<file path="config.mk">
export PLATFORM = asap7
export DESIGN_NAME = sodor_dmem_arbiter
export DESIGN_NICKNAME = d
export VERILOG_FILES = /design/src/rtl/sodor_dmem_arbiter.sv
export SDC_FILE = /design/constraint.sdc
export NUM_CORES = 1
export LEC_CHECK = 0
export BUFFER_PORTS_ARGS = -buffer_cell BUFx2_ASAP7_75t_R
export CAP_MARGIN = 0
export CORE_ASPECT_RATIO = 1.5
export CORE_UTILIZATION = 33
export CORNER = TC
export CTS_BUF_LIST = BUFx4_ASAP7_75t_R
export CTS_CLUSTER_SIZE = 30
export DETAILED_ROUTE_END_ITERATION = 10
export PLACE_DENSITY_LB_ADDON = 0.25
export SLEW_MARGIN = 20
export SYNTH_ARGS = -nofsm -noshare
export SYNTH_HDL_FRONTEND = slang
export SYNTH_SLANG_ARGS = --single-unit
export TNS_END_PERCENT = 10
</file>
<file path="constraint.sdc">
# times in ps, capacitances in fF
create_clock -name clk -period 728 [get_ports clk]
set_input_delay 218.4 -clock clk [delete_from_list [all_inputs] [get_ports clk]]
set_output_delay 218.4 -clock clk [all_outputs]
set_load 2 [all_outputs]
</file>
<file path="src/rtl/sodor_dmem_arbiter.sv">
// Preloads the sodor5 data memory after reset, then shares its single
// port round-robin between the core dmem port and a debug port.
//
// Ports:
//   clk, reset      clock, async active-low reset
//   init_req        pulse: re-run the preload from RUN
//   init_done       high while in RUN
//   core_req_*      core word request (byte address, wr, wdata)
//   core_resp_*     core response, one cycle after grant
//   dbg_req_*       debug request, same shape as core
//   dbg_resp_*      debug response, same shape as core
//   mem_*           single-ported synchronous memory
`timescale 1ns/1ps
module sodor_dmem_arbiter #(
  parameter int unsigned       ADDR_W       = 4,
  parameter int unsigned       DATA_W       = 32,
  parameter logic [DATA_W-1:0] INIT_PATTERN = 32'h11111111
) (
  input  logic              clk,
  input  logic              reset,
  input  logic              init_req,
  output logic              init_done,
  input  logic              core_req_valid,
  output logic              core_req_ready,
  input  logic [31:0]       core_req_addr,
  input  logic              core_req_wr,
  input  logic [DATA_W-1:0] core_req_wdata,
  output logic              core_resp_valid,
  output logic [DATA_W-1:0] core_resp_data,
  input  logic              dbg_req_valid,
  output logic              dbg_req_ready,
  input  logic [31:0]       dbg_req_addr,
  input  logic              dbg_req_wr,
  input  logic [DATA_W-1:0] dbg_req_wdata,
  output logic              dbg_resp_valid,
  output logic [DATA_W-1:0] dbg_resp_data,
  output logic              mem_en,
  output logic              mem_we,
  output logic [ADDR_W-1:0] mem_addr,
  output logic [DATA_W-1:0] mem_wdata,
  input  logic [DATA_W-1:0] mem_rdata
);

  localparam int unsigned DEPTH = 1 << ADDR_W;
  localparam int unsigned PW    = ADDR_W + DATA_W;

  typedef enum logic {
    INIT,
    RUN
  } state_t;

  typedef enum logic {
    CORE,
    DBG
  } port_t;

  state_t            state_q;
  state_t            state_nx;
  port_t             last_q;
  port_t             last_nx;
  logic [ADDR_W-1:0] cnt_q;
  logic [ADDR_W-1:0] cnt_nx;

  logic              core_pend_q;
  logic              dbg_pend_q;
  logic              rd_q;
  logic [DATA_W-1:0] core_data_q;
  logic [DATA_W-1:0] dbg_data_q;

  logic              core_sel;
  logic              dbg_sel;
  logic              grant;
  logic [29:0]       sel_word;
  logic              sel_wr;
  logic [DATA_W-1:0] sel_wdata;
  logic              in_range;
  logic [DATA_W-1:0] rdata_sel;

  logic [DATA_W-1:0] preload_data;
  logic [ADDR_W-1:0] unused_prod_hi;
  logic              unused_lsb;

  assign {unused_prod_hi, preload_data} =
    PW'(cnt_q) * PW'(INIT_PATTERN);

  // Byte offset is ignored: word accesses only.
  assign unused_lsb = ^{core_req_addr[1:0],
                        dbg_req_addr[1:0]};

  always_comb begin
    core_sel = 1'b0;
    dbg_sel  = 1'b0;
    if (state_q == RUN) begin
      unique case (1'b1)
        core_req_valid && dbg_req_valid: begin
          if (last_q == DBG) core_sel = 1'b1;
          else               dbg_sel  = 1'b1;
        end
        core_req_valid && !dbg_req_valid:
          core_sel = 1'b1;
        !core_req_valid && dbg_req_valid:
          dbg_sel = 1'b1;
        default: ;
      endcase
    end
  end

  assign grant = core_sel | dbg_sel;

  always_comb begin
    sel_word  = core_req_addr[31:2];
    sel_wr    = core_req_wr;
    sel_wdata = core_req_wdata;
    if (dbg_sel) begin
      sel_word  = dbg_req_addr[31:2];
      sel_wr    = dbg_req_wr;
      sel_wdata = dbg_req_wdata;
    end
  end

  assign in_range = (sel_word[29:ADDR_W] == '0);

  assign core_req_ready = core_sel;
  assign dbg_req_ready  = dbg_sel;
  assign init_done      = (state_q == RUN);

  // INIT drives the memory from the state alone, so the live reset
  // level gates it to keep mem_* at 0 while reset is held.
  always_comb begin
    mem_en    = 1'b0;
    mem_we    = 1'b0;
    mem_addr  = '0;
    mem_wdata = '0;
    if (reset) begin
      unique case (1'b1)
        state_q == INIT: begin
          mem_en    = 1'b1;
          mem_we    = 1'b1;
          mem_addr  = cnt_q;
          mem_wdata = preload_data;
        end
        (state_q == RUN) && grant && in_range: begin
          mem_en    = 1'b1;
          mem_we    = sel_wr;
          mem_addr  = sel_word[ADDR_W-1:0];
          mem_wdata = sel_wdata;
        end
        default: ;
      endcase
    end
  end

  always_comb begin
    state_nx = state_q;
    cnt_nx   = cnt_q;
    last_nx  = last_q;
    unique case (state_q)
      INIT: begin
        cnt_nx = cnt_q + 1'b1;
        if (cnt_q == ADDR_W'(DEPTH - 1)) begin
          state_nx = RUN;
          cnt_nx   = '0;
        end
      end
      RUN: begin
        if (init_req) begin
          state_nx = INIT;
          cnt_nx   = '0;
        end
      end
      default: state_nx = INIT;
    endcase
    if (core_sel)     last_nx = CORE;
    else if (dbg_sel) last_nx = DBG;
  end

  // Reads return memory data; writes and dropped accesses return 0.
  assign rdata_sel = rd_q ? mem_rdata : '0;

  assign core_resp_valid = core_pend_q;
  assign dbg_resp_valid  = dbg_pend_q;
  assign core_resp_data  = core_pend_q ? rdata_sel
                                       : core_data_q;
  assign dbg_resp_data   = dbg_pend_q ? rdata_sel
                                      : dbg_data_q;

  always_ff @(posedge clk or negedge reset) begin
    if (!reset) begin
      state_q     <= INIT;
      cnt_q       <= '0;
      last_q      <= DBG;
      core_pend_q <= 1'b0;
      dbg_pend_q  <= 1'b0;
      rd_q        <= 1'b0;
      core_data_q <= '0;
      dbg_data_q  <= '0;
    end else begin
      state_q     <= state_nx;
      cnt_q       <= cnt_nx;
      last_q      <= last_nx;
      core_pend_q <= core_sel;
      dbg_pend_q  <= dbg_sel;
      rd_q        <= grant && in_range && !sel_wr;
      if (core_pend_q) core_data_q <= core_resp_data;
      if (dbg_pend_q)  dbg_data_q  <= dbg_resp_data;
    end
  end

endmodule

</file>
Yosys cells after proc, flatten, opt, wreduce, memory -nomap -nowiden
Index checks and enable logic that the tools add are counted.
- logic and storage cells: 55
- register bits after elaboration: 73
- output and inout bits: 107
- input port bits: 167
- multipliers: 1
- equal/unequal tests: 2
- mux-type cells: 28
- bitwise gates (word level): 2
- reductions and logical operators: 13
- $add $sub $neg: 1
- operator list (operator ; count):
    $mux 32 ; 5
    $pmux 32 s2 ; 1
    $mul 4x29->32 const B ; 1
    $mux 30 ; 1
    $logic_not 26->1 ; 1
    $pmux 4 s2 ; 2
    $mux 1 ; 12
    $mux 4 ; 3
    $pmux 1 s2 ; 4
    $logic_and 1x1->1 ; 7
    $add 4x1->4 const B ; 1
    $eq 4x4->1 const B ; 1
    $logic_not 1->1 ; 3
    $ne 2x2->1 const B ; 1
    $reduce_bool 2->1 ; 1
    $reduce_or 2->1 ; 1
    $not 1->1 ; 1
    $or 1x1->1 ; 1

Depth between registers and ports, before layout
Gate-level depths: netlist of run 1.
- depth after elaboration: 10
- mapped depth: 8
- mapped depth without buffers: 6

Least setup slack after synthesis of run 1
Ideal clock, no wire load.
- kind: input to output
- start: in core_req_addr[29]
- end: out mem_we
- stages on the path: 6
- path slack: 69.6 ps
- buffers on the path: 1
- data arrival time: 440.0 ps
- data required time: 509.6 ps
- cells stage by stage: OR4x1 OR5x1 OR4x1 AOI21x1 BUFx6f AO22x2
- longest elaborated chain between the ends: 5
- RTL lines (element ; RTL line ; RTL):
    start: declaration ; 25 ; input logic [31:0] core_req_addr,
    $mux 30 ; 114 ; if (dbg_sel) begin
    $logic_not 26->1 ; 121 ; assign in_range = (sel_word[29:ADDR_W] == '0);
    $logic_and 1x1->1 ; 142 ; (state_q == RUN) && grant && in_range: begin
    $pmux 1 s2 ; 135 ; unique case (1'b1)
    $mux 1 ; 134 ; if (reset) begin
    end: declaration ; 38 ; output logic mem_we,
No other way between the ends.

Worst setup path after layout of run 1
- start: in core_req_addr[29]
- end: out mem_wdata[30]
- longest elaborated chain between the ends: 5
- RTL lines (element ; RTL line ; RTL):
    $mux 30 ; 114 ;
    $logic_not 26->1 ; 121 ;
    $logic_and 1x1->1 ; 142 ;
    $pmux 32 s2 ; 135 ;
    $mux 32 ; 134 ;
    end: declaration ; 40 ; output logic [DATA_W-1:0] mem_wdata,
No other way between the ends.

==> results of run 1 <==
-- Yosys cell counts --
master / number
AO22x2: 1
NAND2x1: 2
BUFx2: 34
AO32x1: 1
OR5x1: 3
NOR2x1: 7
BUFx6f: 5
DFFASRHQNx1: 73
AND2x2: 39
INVx1: 42
AO211x2: 1
XNOR2x2: 2
AND3x1: 1
OR2x2: 1
OAI21x1: 132
OR4x1: 13
AO21x2: 29
TIEHIx1: 1
AO21x1: 46
AOI21x1: 2
OR3x1: 70
-- final cells by class --
cell class | count | area share
clock inverters | 6 | 0.00477
repair buffers | 281 | 0.224
inverters | 42 | 0.0200
clock buffers | 9 | 0.00970
tie cells | 73 | 0.0337
well taps | 128 | 0.0394
multi-input cells | 350 | 0.376
flip-flops and latches | 73 | 0.292
-- state kept, by name, indices dropped and copies added, names as in the netlist --
register / cells
last_q: 1
init_done: 1
dbg_data_q: 32
cnt_q: 4
core_data_q: 32
core_resp_valid: 1
rd_q: 1
dbg_resp_valid: 1
-- worst register-to-register path: stages, from the launching register on --
cell         delay [ps]
DFFASRHQNx1          57
BUFx3                50
INVx3                72
BUFx6f               71
OAI21x1              30
-- through the flow --
| stage | total power (W) | setup WS, ps | area (um^2) | hold WS (ps) | std cells |
|---|---|---|---|---|---|
| floorplan | 0.000352 | 69.6 | 71.5 | 58.1 | 577 |
| global placement | 0.000445 | 39.2 | 92.7 | 59.2 | 945 |
| detailed placement | 0.000447 | 39.9 | 92.7 | 59.9 | 945 |
| CTS | 0.000514 | 39.4 | 94.1 | 59.1 | 960 |
| global route | 0.000533 | 30.9 | 94.7 | 59.8 | 962 |
| finish | 0.000511 | 37.0 | 94.7 | 58.7 | 962 |
-- power by group --
group | switching (W) | internal, W
sequential | 0.0000383 | 0.000144
clock | 0.0000427 | 0.0000254
combinational | 0.000130 | 0.000131
-- per-layer routing --
layer	GRT usage	routed length (um)	up-vias
M4	0.0577	266	128
M3	0.166	875	399
M5	0.0426	144	0
M7	0	0	-
M2	0.152	589	3122
M6	0	0	0
M1	-	-	2334
-- layout by cell type, fill, tap and decap left out, types with 2 or more instances in the layout --
cell type    count
BUFx4            9
BUFx2          269
TIEHIx1         73
OR3x1           70
XNOR2x2          2
BUFx16f          2
BUFx3            8
INVx3            2
AND2x2          39
NAND2x1          2
OR5x1            3
OR4x1           13
INVx4            2
AOI21x1          2
NOR2x1           7
BUFx6f           2
OAI21x1        132
INVx1           40
AO21x2          29
DFFASRHQNx1     73
INVx2            3
AO21x1          46
-- cell families after synthesis --
logic type      share of synthesized area
compound gates                      0.338
simple gates                        0.178
buf+inv                            0.0738
flops                               0.405
xor+xnor                          0.00469
other cells                      0.000640
-- path summary, 6_finish.rpt --
path / to / slack [ps] / cells past startpoint / from
worst min register to register: core_data_q[17] / 59 / 1 / core_data_q[17]
max in group asynchronous: dbg_data_q[26] / 435 / 2 / reset
worst max register to register: core_data_q[26] / 429 / 4 / core_resp_valid
worst min-delay path: core_data_q[17] / 59 / 1 / core_data_q[17]
min in group asynchronous: cnt_q[2] / 153 / 1 / reset
worst max-delay path: mem_wdata[30] / 37 / 8 / core_req_addr[29]
==> metrics.txt, run 1 <==
H-tree Lvls=3; run status=complete, no violations; Syn. warnings=1; post-route ant nets=0; register area share after synthesis=0.405; clk_skew=4.60 ps; GRT Util Overall=0.0846; Distinct cells, synth=21; nets=997; 1st-pass router iterations=4; worst min path class=reg -> reg; Post-DP HPWL=1.49 mm; DR WL/cell=1.95 um; CP peak stage delay=48 ps; Synth Area per Inst=0.135 um^2; setup tns final=0 ps; worst vdd ir=984 uV; Slew @ Worst Pin=244 ps; Worst-path clk slew=23 ps; Slew HR=0.238; CP cell instances=BUFx2 -> OR4x1 -> OR5x1 -> OR4x1 -> AOI21x1 -> BUFx6f -> AO21x2 -> BUFx2; core area=202 um^2; Area growth, synth to finish=38.5%; first-pass GRT wire length=2.92 mm; port bufs=269; Hold Fails Final Rpt=0; Critical Path AT=473 ps; critical path startpoint category=primary input; vias per cell=6.22; crit end category=output port; initial core utilization=0.338; slowest stage cell, crit path=OR5x1; Power Density=5390 nW/um^2; Num CTS Buffers=9; Core Rows=64; Crit Path Class=in -> out; Synth top area share=0.405; post-synthesis register bit count=73; post-CTS setup buffers=0; CTS tree=built; WP buf/inv=3; die height=19.6 um; Pleak=80.3 nW; Detailed Route Iter0 Violations=126; delay-heaviest family, CP=simple AND/OR/NAND/NOR gates; Max Slew Vio Count=0; MaxCap Viol Count=0; Seq. cell area=27.7 um^2; fmax=1.45 GHz; total wire length=1.88 mm; fin util=0.468; GRT overflow=0; Resized Gates After CTS=0; largest net degree at the start of global routing=66; I/O pin count=274; Area contributors post-synth=DFFASRHQNx1, OAI21x1, OR3x1, AO21x1, AND2x2; Cells after Synth=505; die width=13.8 um; crit path max fanout=37; root buffer cell=BUFx4; cell taking the most area after synthesis=DFFASRHQNx1; Die ar.=270 um^2; vias in the first global route=5873; TritonCTS Sinks=73; Final min period=691 ps; Vias=5983; # hold bufs at CTS=0; Mapped Area=68.4 um^2; worst-case clock buffer depth=2; multi-input logic area=35.6 um^2; RSZ-0062 raised after global routing=no; Skew-Pair Late Insertion Delay=64 ps; n_diodes=0; GP Congestion=0.560; fillers=1094; required time of the worst setup path=510 ps; Post-route DRC=0; Final period util=0.949; proportion of layout cells with a drive suffix above 1=0.445; Final setup viols=0
Power figures use the tool's default switching activity.
==> run 2, diff against run 1 <==
--- a/config.mk
+++ b/config.mk
@@ -8,13 +8,13 @@
 export BUFFER_PORTS_ARGS = -buffer_cell BUFx2_ASAP7_75t_R
 export CAP_MARGIN = 0
 export CORE_ASPECT_RATIO = 1.5
+export CORE_MARGIN = 1.5
 export CORE_UTILIZATION = 33
 export CORNER = TC
 export CTS_BUF_LIST = BUFx4_ASAP7_75t_R
 export CTS_CLUSTER_SIZE = 30
 export DETAILED_ROUTE_END_ITERATION = 10
 export PLACE_DENSITY_LB_ADDON = 0.25
-export SLEW_MARGIN = 20
 export SYNTH_ARGS = -nofsm -noshare
 export SYNTH_HDL_FRONTEND = slang
 export SYNTH_SLANG_ARGS = --single-unit
==> constraint.sdc (replaced) <==
# times in ps, capacitances in fF
create_clock -name clk -period 864 [get_ports clk]
set_input_delay 259.2 -clock clk [delete_from_list [all_inputs] [get_ports clk]]
set_output_delay 259.2 -clock clk [all_outputs]
set_load 2 [all_outputs]
==> run 2 against run 1 <==
Against the previous run: first-iteration DRC count is 26% lower; global-route usage down 0.61 points; wire length grew 6.7%; sequential cell count did not move; largest power group unchanged; highest routed layer unchanged.
==> metrics.txt, run 2 (synthesis results as in run 1) <==
slowest stage cell, crit path=OR5x1 (unchanged); Power Density=4570 nW/um^2 (was 5390 nW/um^2); RSZ-0062 raised after global routing=no (unchanged); Area growth, synth to finish=37.4% (was 38.5%); # hold bufs at CTS=0 (unchanged); DR WL/cell=2.09 um (was 1.95 um); nets=993 (was 997); initial core utilization=0.338 (unchanged); vias in the first global route=5772 (was 5873); Max Slew Vio Count=0 (unchanged); Post-DP HPWL=1.62 mm (was 1.49 mm); MaxCap Viol Count=0 (unchanged); WL M3=910 um (was 875 um); first-pass GRT wire length=3.02 mm (was 2.92 mm); core area=202 um^2 (unchanged); Crit Path Class=in -> out (unchanged); largest net degree at the start of global routing=66 (unchanged); Worst-path clk slew=25 ps (was 23 ps); top flop regs=core_data_q (32), dbg_data_q (32), cnt_q (4) (unchanged); I/O pin count=274 (unchanged); critical path startpoint category=primary input (unchanged); GRT Util Overall=0.0785 (was 0.0846); worst vdd ir=832 uV (was 984 uV); Num CTS Buffers=9 (unchanged); Final min period=774 ps; Die ar.=304 um^2 (was 270 um^2); post-CTS setup buffers=0 (unchanged); run status=complete, no violations (unchanged); Slew @ Worst Pin=266 ps (was 244 ps); worst-case clock buffer depth=2 (unchanged); M2 WL=640 um (was 589 um); vias per cell=6.33 (was 6.22); Final setup viols=0 (unchanged); CP peak stage delay=48 ps (about the same); Critical Path AT=515 ps (was 473 ps); crit path max fanout=37 (unchanged); total wire length=2.00 mm (was 1.88 mm); GRT overflow=0 (unchanged); TritonCTS Sinks=73 (unchanged); root buffer cell=BUFx4 (unchanged); crit end category=output port (unchanged); WHS=58.6 ps (was 58.7 ps); worst min path class=reg -> reg (unchanged); post-route ant nets=0 (unchanged); Hold Fails Final Rpt=0 (unchanged); required time of the worst setup path=605 ps (was 510 ps); commonest cells after routing, fill and taps aside=BUFx2, OAI21x1, DFFASRHQNx1, TIEHIx1, OR3x1 (unchanged); die width=14.8 um (was 13.8 um); Pleak=78.0 nW (was 80.3 nW); CP cell instances=BUFx2 -> OR4x1 -> OR5x1 -> OR4x1 -> AOI21x1 -> BUFx6f -> AO21x2 -> BUFx2 (unchanged); Detailed Route Iter0 Violations=93 (was 126); proportion of layout cells with a drive suffix above 1=0.442 (was 0.445); GP Congestion=0.557 (was 0.560); n_diodes=0 (unchanged); commonest non-fill, non-tap cell in the layout=BUFx2 (unchanged); Final period util=0.896; Core Rows=64 (unchanged); port bufs=269 (unchanged); Post-route DRC=0 (unchanged); Vias=6063 (was 5983); clk_skew=3.86 ps (was 4.60 ps); M4 routed wirelength=299 um (was 266 um); setup tns final=0 ps (unchanged); fmax=1.29 GHz; CTS tree=built (unchanged); 1st-pass router iterations=4 (unchanged); Resized Gates After CTS=0 (unchanged); die height=20.6 um (was 19.6 um); H-tree Lvls=3 (unchanged); Skew-Pair Late Insertion Delay=63 ps (was 64 ps); Slew HR=0.168 (was 0.238)
## run 2: cell count changes in the layout (fill, tap and decap cells not counted)
cell | previous run | this run
BUFx16f | 2 | 0
BUFx3 | 8 | 6
BUFx4 | 9 | 10
INVx2 | 3 | 2
INVx3 | 2 | 3
INVx4 | 2 | 1
INVx5 | 1 | 0
INVx6 | 0 | 1
## run 2: worst max-delay path, delay by kind of cell
kind | cells | cell delay [ps]
AOI/OAI and AO/OA | 2 | 44
and+or+nand+nor | 3 | 130
buffers and inverters | 3 | 68
## run 2: where the power goes
| group | internal [W] | total, W | switching, W | leakage [nW] |
|---|---|---|---|---|
| clock | 0.0000232 | 0.0000590 | 0.0000358 | 1.63 |
| sequential | 0.000121 | 0.000153 | 0.0000323 | 11.1 |
| combinational | 0.000107 | 0.000217 | 0.000110 | 65.4 |
| total | 0.000252 | 0.000430 | 0.000178 | 78.0 |
## run 2: through the flow
step,instances,setup WS [ps],util,power [W],area [um^2]
floorplan,577,124,-,0.000297,71.5
global placement,943,91.3,0.457,0.000376,92.5
detailed placement,943,92.2,0.457,0.000377,92.5
CTS,958,91.1,0.464,0.000436,93.9
global route,958,83.5,0.464,0.000450,93.9
finish,958,90.1,0.464,0.000430,93.9
## run 2: area by class of cell
cell class / count / area (um^2)
Multi-Input combinational cell: 350 / 35.6
Inverter: 42 / 1.90
Sequential cell: 73 / 27.7
Clock buffer: 10 / 1.02
Timing Repair Buffer: 277 / 20.4
Fill cell: 1163 / 109
Tie cell: 73 / 3.19
Clock inverter: 5 / 0.394
Tap cell: 128 / 3.73
## run 2: routing by layer
metal / up-vias / GRT usage / part of all wire
M2: 3179 / 0.148 / 0.32
M6: 0 / 0 / 0
M3: 424 / 0.144 / 0.45
M7: - / 0 / 0
M4: 134 / 0.0580 / 0.15
M1: 2326 / - / -
M5: 0 / 0.0408 / 0.075
## run 2: path summary, 6_finish.rpt
path | start | cells past startpoint | slack [ps] | end
min in group asynchronous | reset | 2 | 227 | cnt_q[2]
worst min register to register | core_data_q[28] | 1 | 59 | core_data_q[28]
worst max register to register | init_done | 6 | 551 | rd_q
worst min-delay path | core_data_q[28] | 1 | 59 | core_data_q[28]
worst max-delay path | core_req_addr[29] | 8 | 90 | mem_addr[1]
max in group asynchronous | reset | 2 | 577 | last_q
==> run 3, diff against run 2 <==
==> constraint.sdc (replaced) <==
# times in ps, capacitances in fF
create_clock -name clk -period 980 [get_ports clk]
set_input_delay 294 -clock clk [delete_from_list [all_inputs] [get_ports clk]]
set_output_delay 294 -clock clk [all_outputs]
set_load 2 [all_outputs]
==> run 3 against run 2 <==
Against the previous run: die area stayed put; clock skew is 1.4 ps higher; cell area hardly changed; critical path depth is 1 higher; non-clock buffer count is 1 higher; combinational power is 12% lower; sequential power is 12% lower; hold slack better by 0.084 ps; first-iteration DRC count is 27% lower.
==> metrics.txt, run 3 (synthesis results as in run 1) <==
vias in the first global route=5884 (was 5772); nets=994 (was 993); crit end category=output port (unchanged); Final min period=863 ps; fmax=1.16 GHz; commonest cells after routing, fill and taps aside=BUFx2, OAI21x1, DFFASRHQNx1, TIEHIx1, OR3x1 (unchanged); Max Slew Vio Count=0 (unchanged); R2R setup slack=666 ps (was 551 ps); worst vdd ir=819 uV (was 832 uV); root buffer cell=BUFx4 (unchanged); Final period util=0.881; Final setup viols=0 (unchanged); CTS tree=built (unchanged); n_diodes=0 (unchanged); Slew @ Worst Pin=259 ps (was 266 ps); Vias=5989 (was 6063); Num CTS Buffers=9 (unchanged); DR WL/cell=2.11 um (was 2.09 um); Crit Path Class=in -> out (unchanged); 1st-pass router iterations=3 (was 4); TritonCTS Sinks=73 (unchanged); RSZ-0062 raised after global routing=no (unchanged); clk_skew=5.22 ps (was 3.86 ps); worst min path class=reg -> reg (unchanged); setup tns final=0 ps (unchanged); Skew-Pair Late Insertion Delay=65 ps (was 63 ps); Pleak=77.9 nW (was 78.0 nW); MaxCap Viol Count=0 (unchanged); Critical Path AT=569 ps (was 515 ps); Worst-path clk slew=25 ps (about the same); post-route ant nets=0 (unchanged); GRT overflow=0 (unchanged); Power Density=4050 nW/um^2 (was 4570 nW/um^2); required time of the worst setup path=686 ps (was 605 ps); Slew HR=0.190 (was 0.168); run status=complete, no violations (unchanged); Area growth, synth to finish=37.5% (was 37.4%); die width=14.8 um (unchanged); die height=20.6 um (unchanged); CP Capture Point=mem_we (was mem_addr[1]); Post-route DRC=0 (unchanged); first-pass GRT wire length=3.09 mm (was 3.02 mm); # hold bufs at CTS=0 (unchanged); commonest non-fill, non-tap cell in the layout=BUFx2 (unchanged); post-CTS setup buffers=0 (unchanged); critical path launch point=dbg_req_valid (was core_req_addr[29]); multi-input logic area=35.6 um^2 (unchanged); worst-case clock buffer depth=2 (unchanged); vias per cell=6.24 (was 6.33); Seq. cell area=27.7 um^2 (unchanged); I/O pin count=274 (unchanged); crit path max fanout=38 (was 37); placed instance count=944 (was 943); H-tree Lvls=3 (unchanged); critical path startpoint category=primary input (unchanged); R2R Path Start=dbg_resp_valid (was init_done); core area=202 um^2 (unchanged); total wire length=2.02 mm (was 2.00 mm); port bufs=269 (unchanged); top flop regs=core_data_q (32), dbg_data_q (32), cnt_q (4) (unchanged); post-route non-filler standard cell count=960 (was 958); Worst R2R Path Depth=4 (was 6); fillers=1136 (was 1163); Reg-to-Reg End=dbg_data_q[21] (was rd_q); largest net degree at the start of global routing=66 (unchanged); Core Rows=64 (unchanged); total power=0.000381 W (was 0.000430 W); Die ar.=304 um^2 (unchanged); GP Congestion=0.561 (was 0.557); Post-DP HPWL=1.63 mm (was 1.62 mm); proportion of layout cells with a drive suffix above 1=0.444 (was 0.442); cell area after layout=94.0 um^2 (was 93.9 um^2); initial core utilization=0.338 (unchanged); Hold Fails Final Rpt=0 (unchanged); Resized Gates After CTS=0 (unchanged); Post-DP Area=92.5 um^2 (about the same); GRT Util Overall=0.0805 (was 0.0785); Detailed Route Iter0 Violations=68 (was 93)
-- run 3: per-stage QoR --
| stage | hold slack, ps | setup slack, ps | util |
|---|---|---|---|
| 2_1_floorplan | 58.1 | 170 | - |
| 3_3_place_gp | 59.2 | 113 | 0.457 |
| 3_5_place_dp | 59.8 | 116 | 0.457 |
| 4_1_cts | 58.9 | 114 | 0.464 |
| 5_1_grt | 60.1 | 102 | 0.464 |
| 6_report | 58.6 | 117 | 0.464 |
-- run 3: critical path, cell delays in order --
cell,delay [ps]
BUFx2,17
INVx1,9
AO211x2,25
BUFx3,41
OR4x1,54
AOI21x1,14
BUFx3,47
AO22x2,33
BUFx2,23
-- run 3: power breakdown --
part / switching, W / internal, W
clock network: 0.0000340 / 0.0000198
logic: 0.0000970 / 0.0000947
registers: 0.0000285 / 0.000107
total: 0.000159 / 0.000221
-- run 3: final cells by class --
type / instances / area share
clock inverters: 7 / 0.00605
clock buffers: 9 / 0.00977
well taps: 128 / 0.0397
flip-flops and latches: 73 / 0.294
multi-input cells: 350 / 0.379
tie cells: 73 / 0.0340
repair buffers: 278 / 0.217
inverters: 42 / 0.0202
-- run 3: worst min-delay path by stage --
stage,endpoint,slack (ps),cells past startpoint,from
after floorplan,core_data_q[0],58,1,core_data_q[0]
after global placement,core_data_q[19],59,1,core_data_q[19]
after detailed placement,core_data_q[19],60,1,core_data_q[19]
after CTS,core_data_q[19],59,1,core_data_q[19]
after global routing,core_data_q[0],60,1,core_data_q[0]
final,core_data_q[13],59,1,core_data_q[13]
-- run 3: per-layer routing --
layer  wire length (um)  share of wire  GRT usage  vias up
M1                    -              -          -     2329
M2                  648           0.32      0.146     3123
M6                    0              0          0        0
M3                  912           0.45      0.151      399
M5                  161          0.080     0.0439        2
M7                    0              0          0        -
M4                  299           0.15     0.0585      136
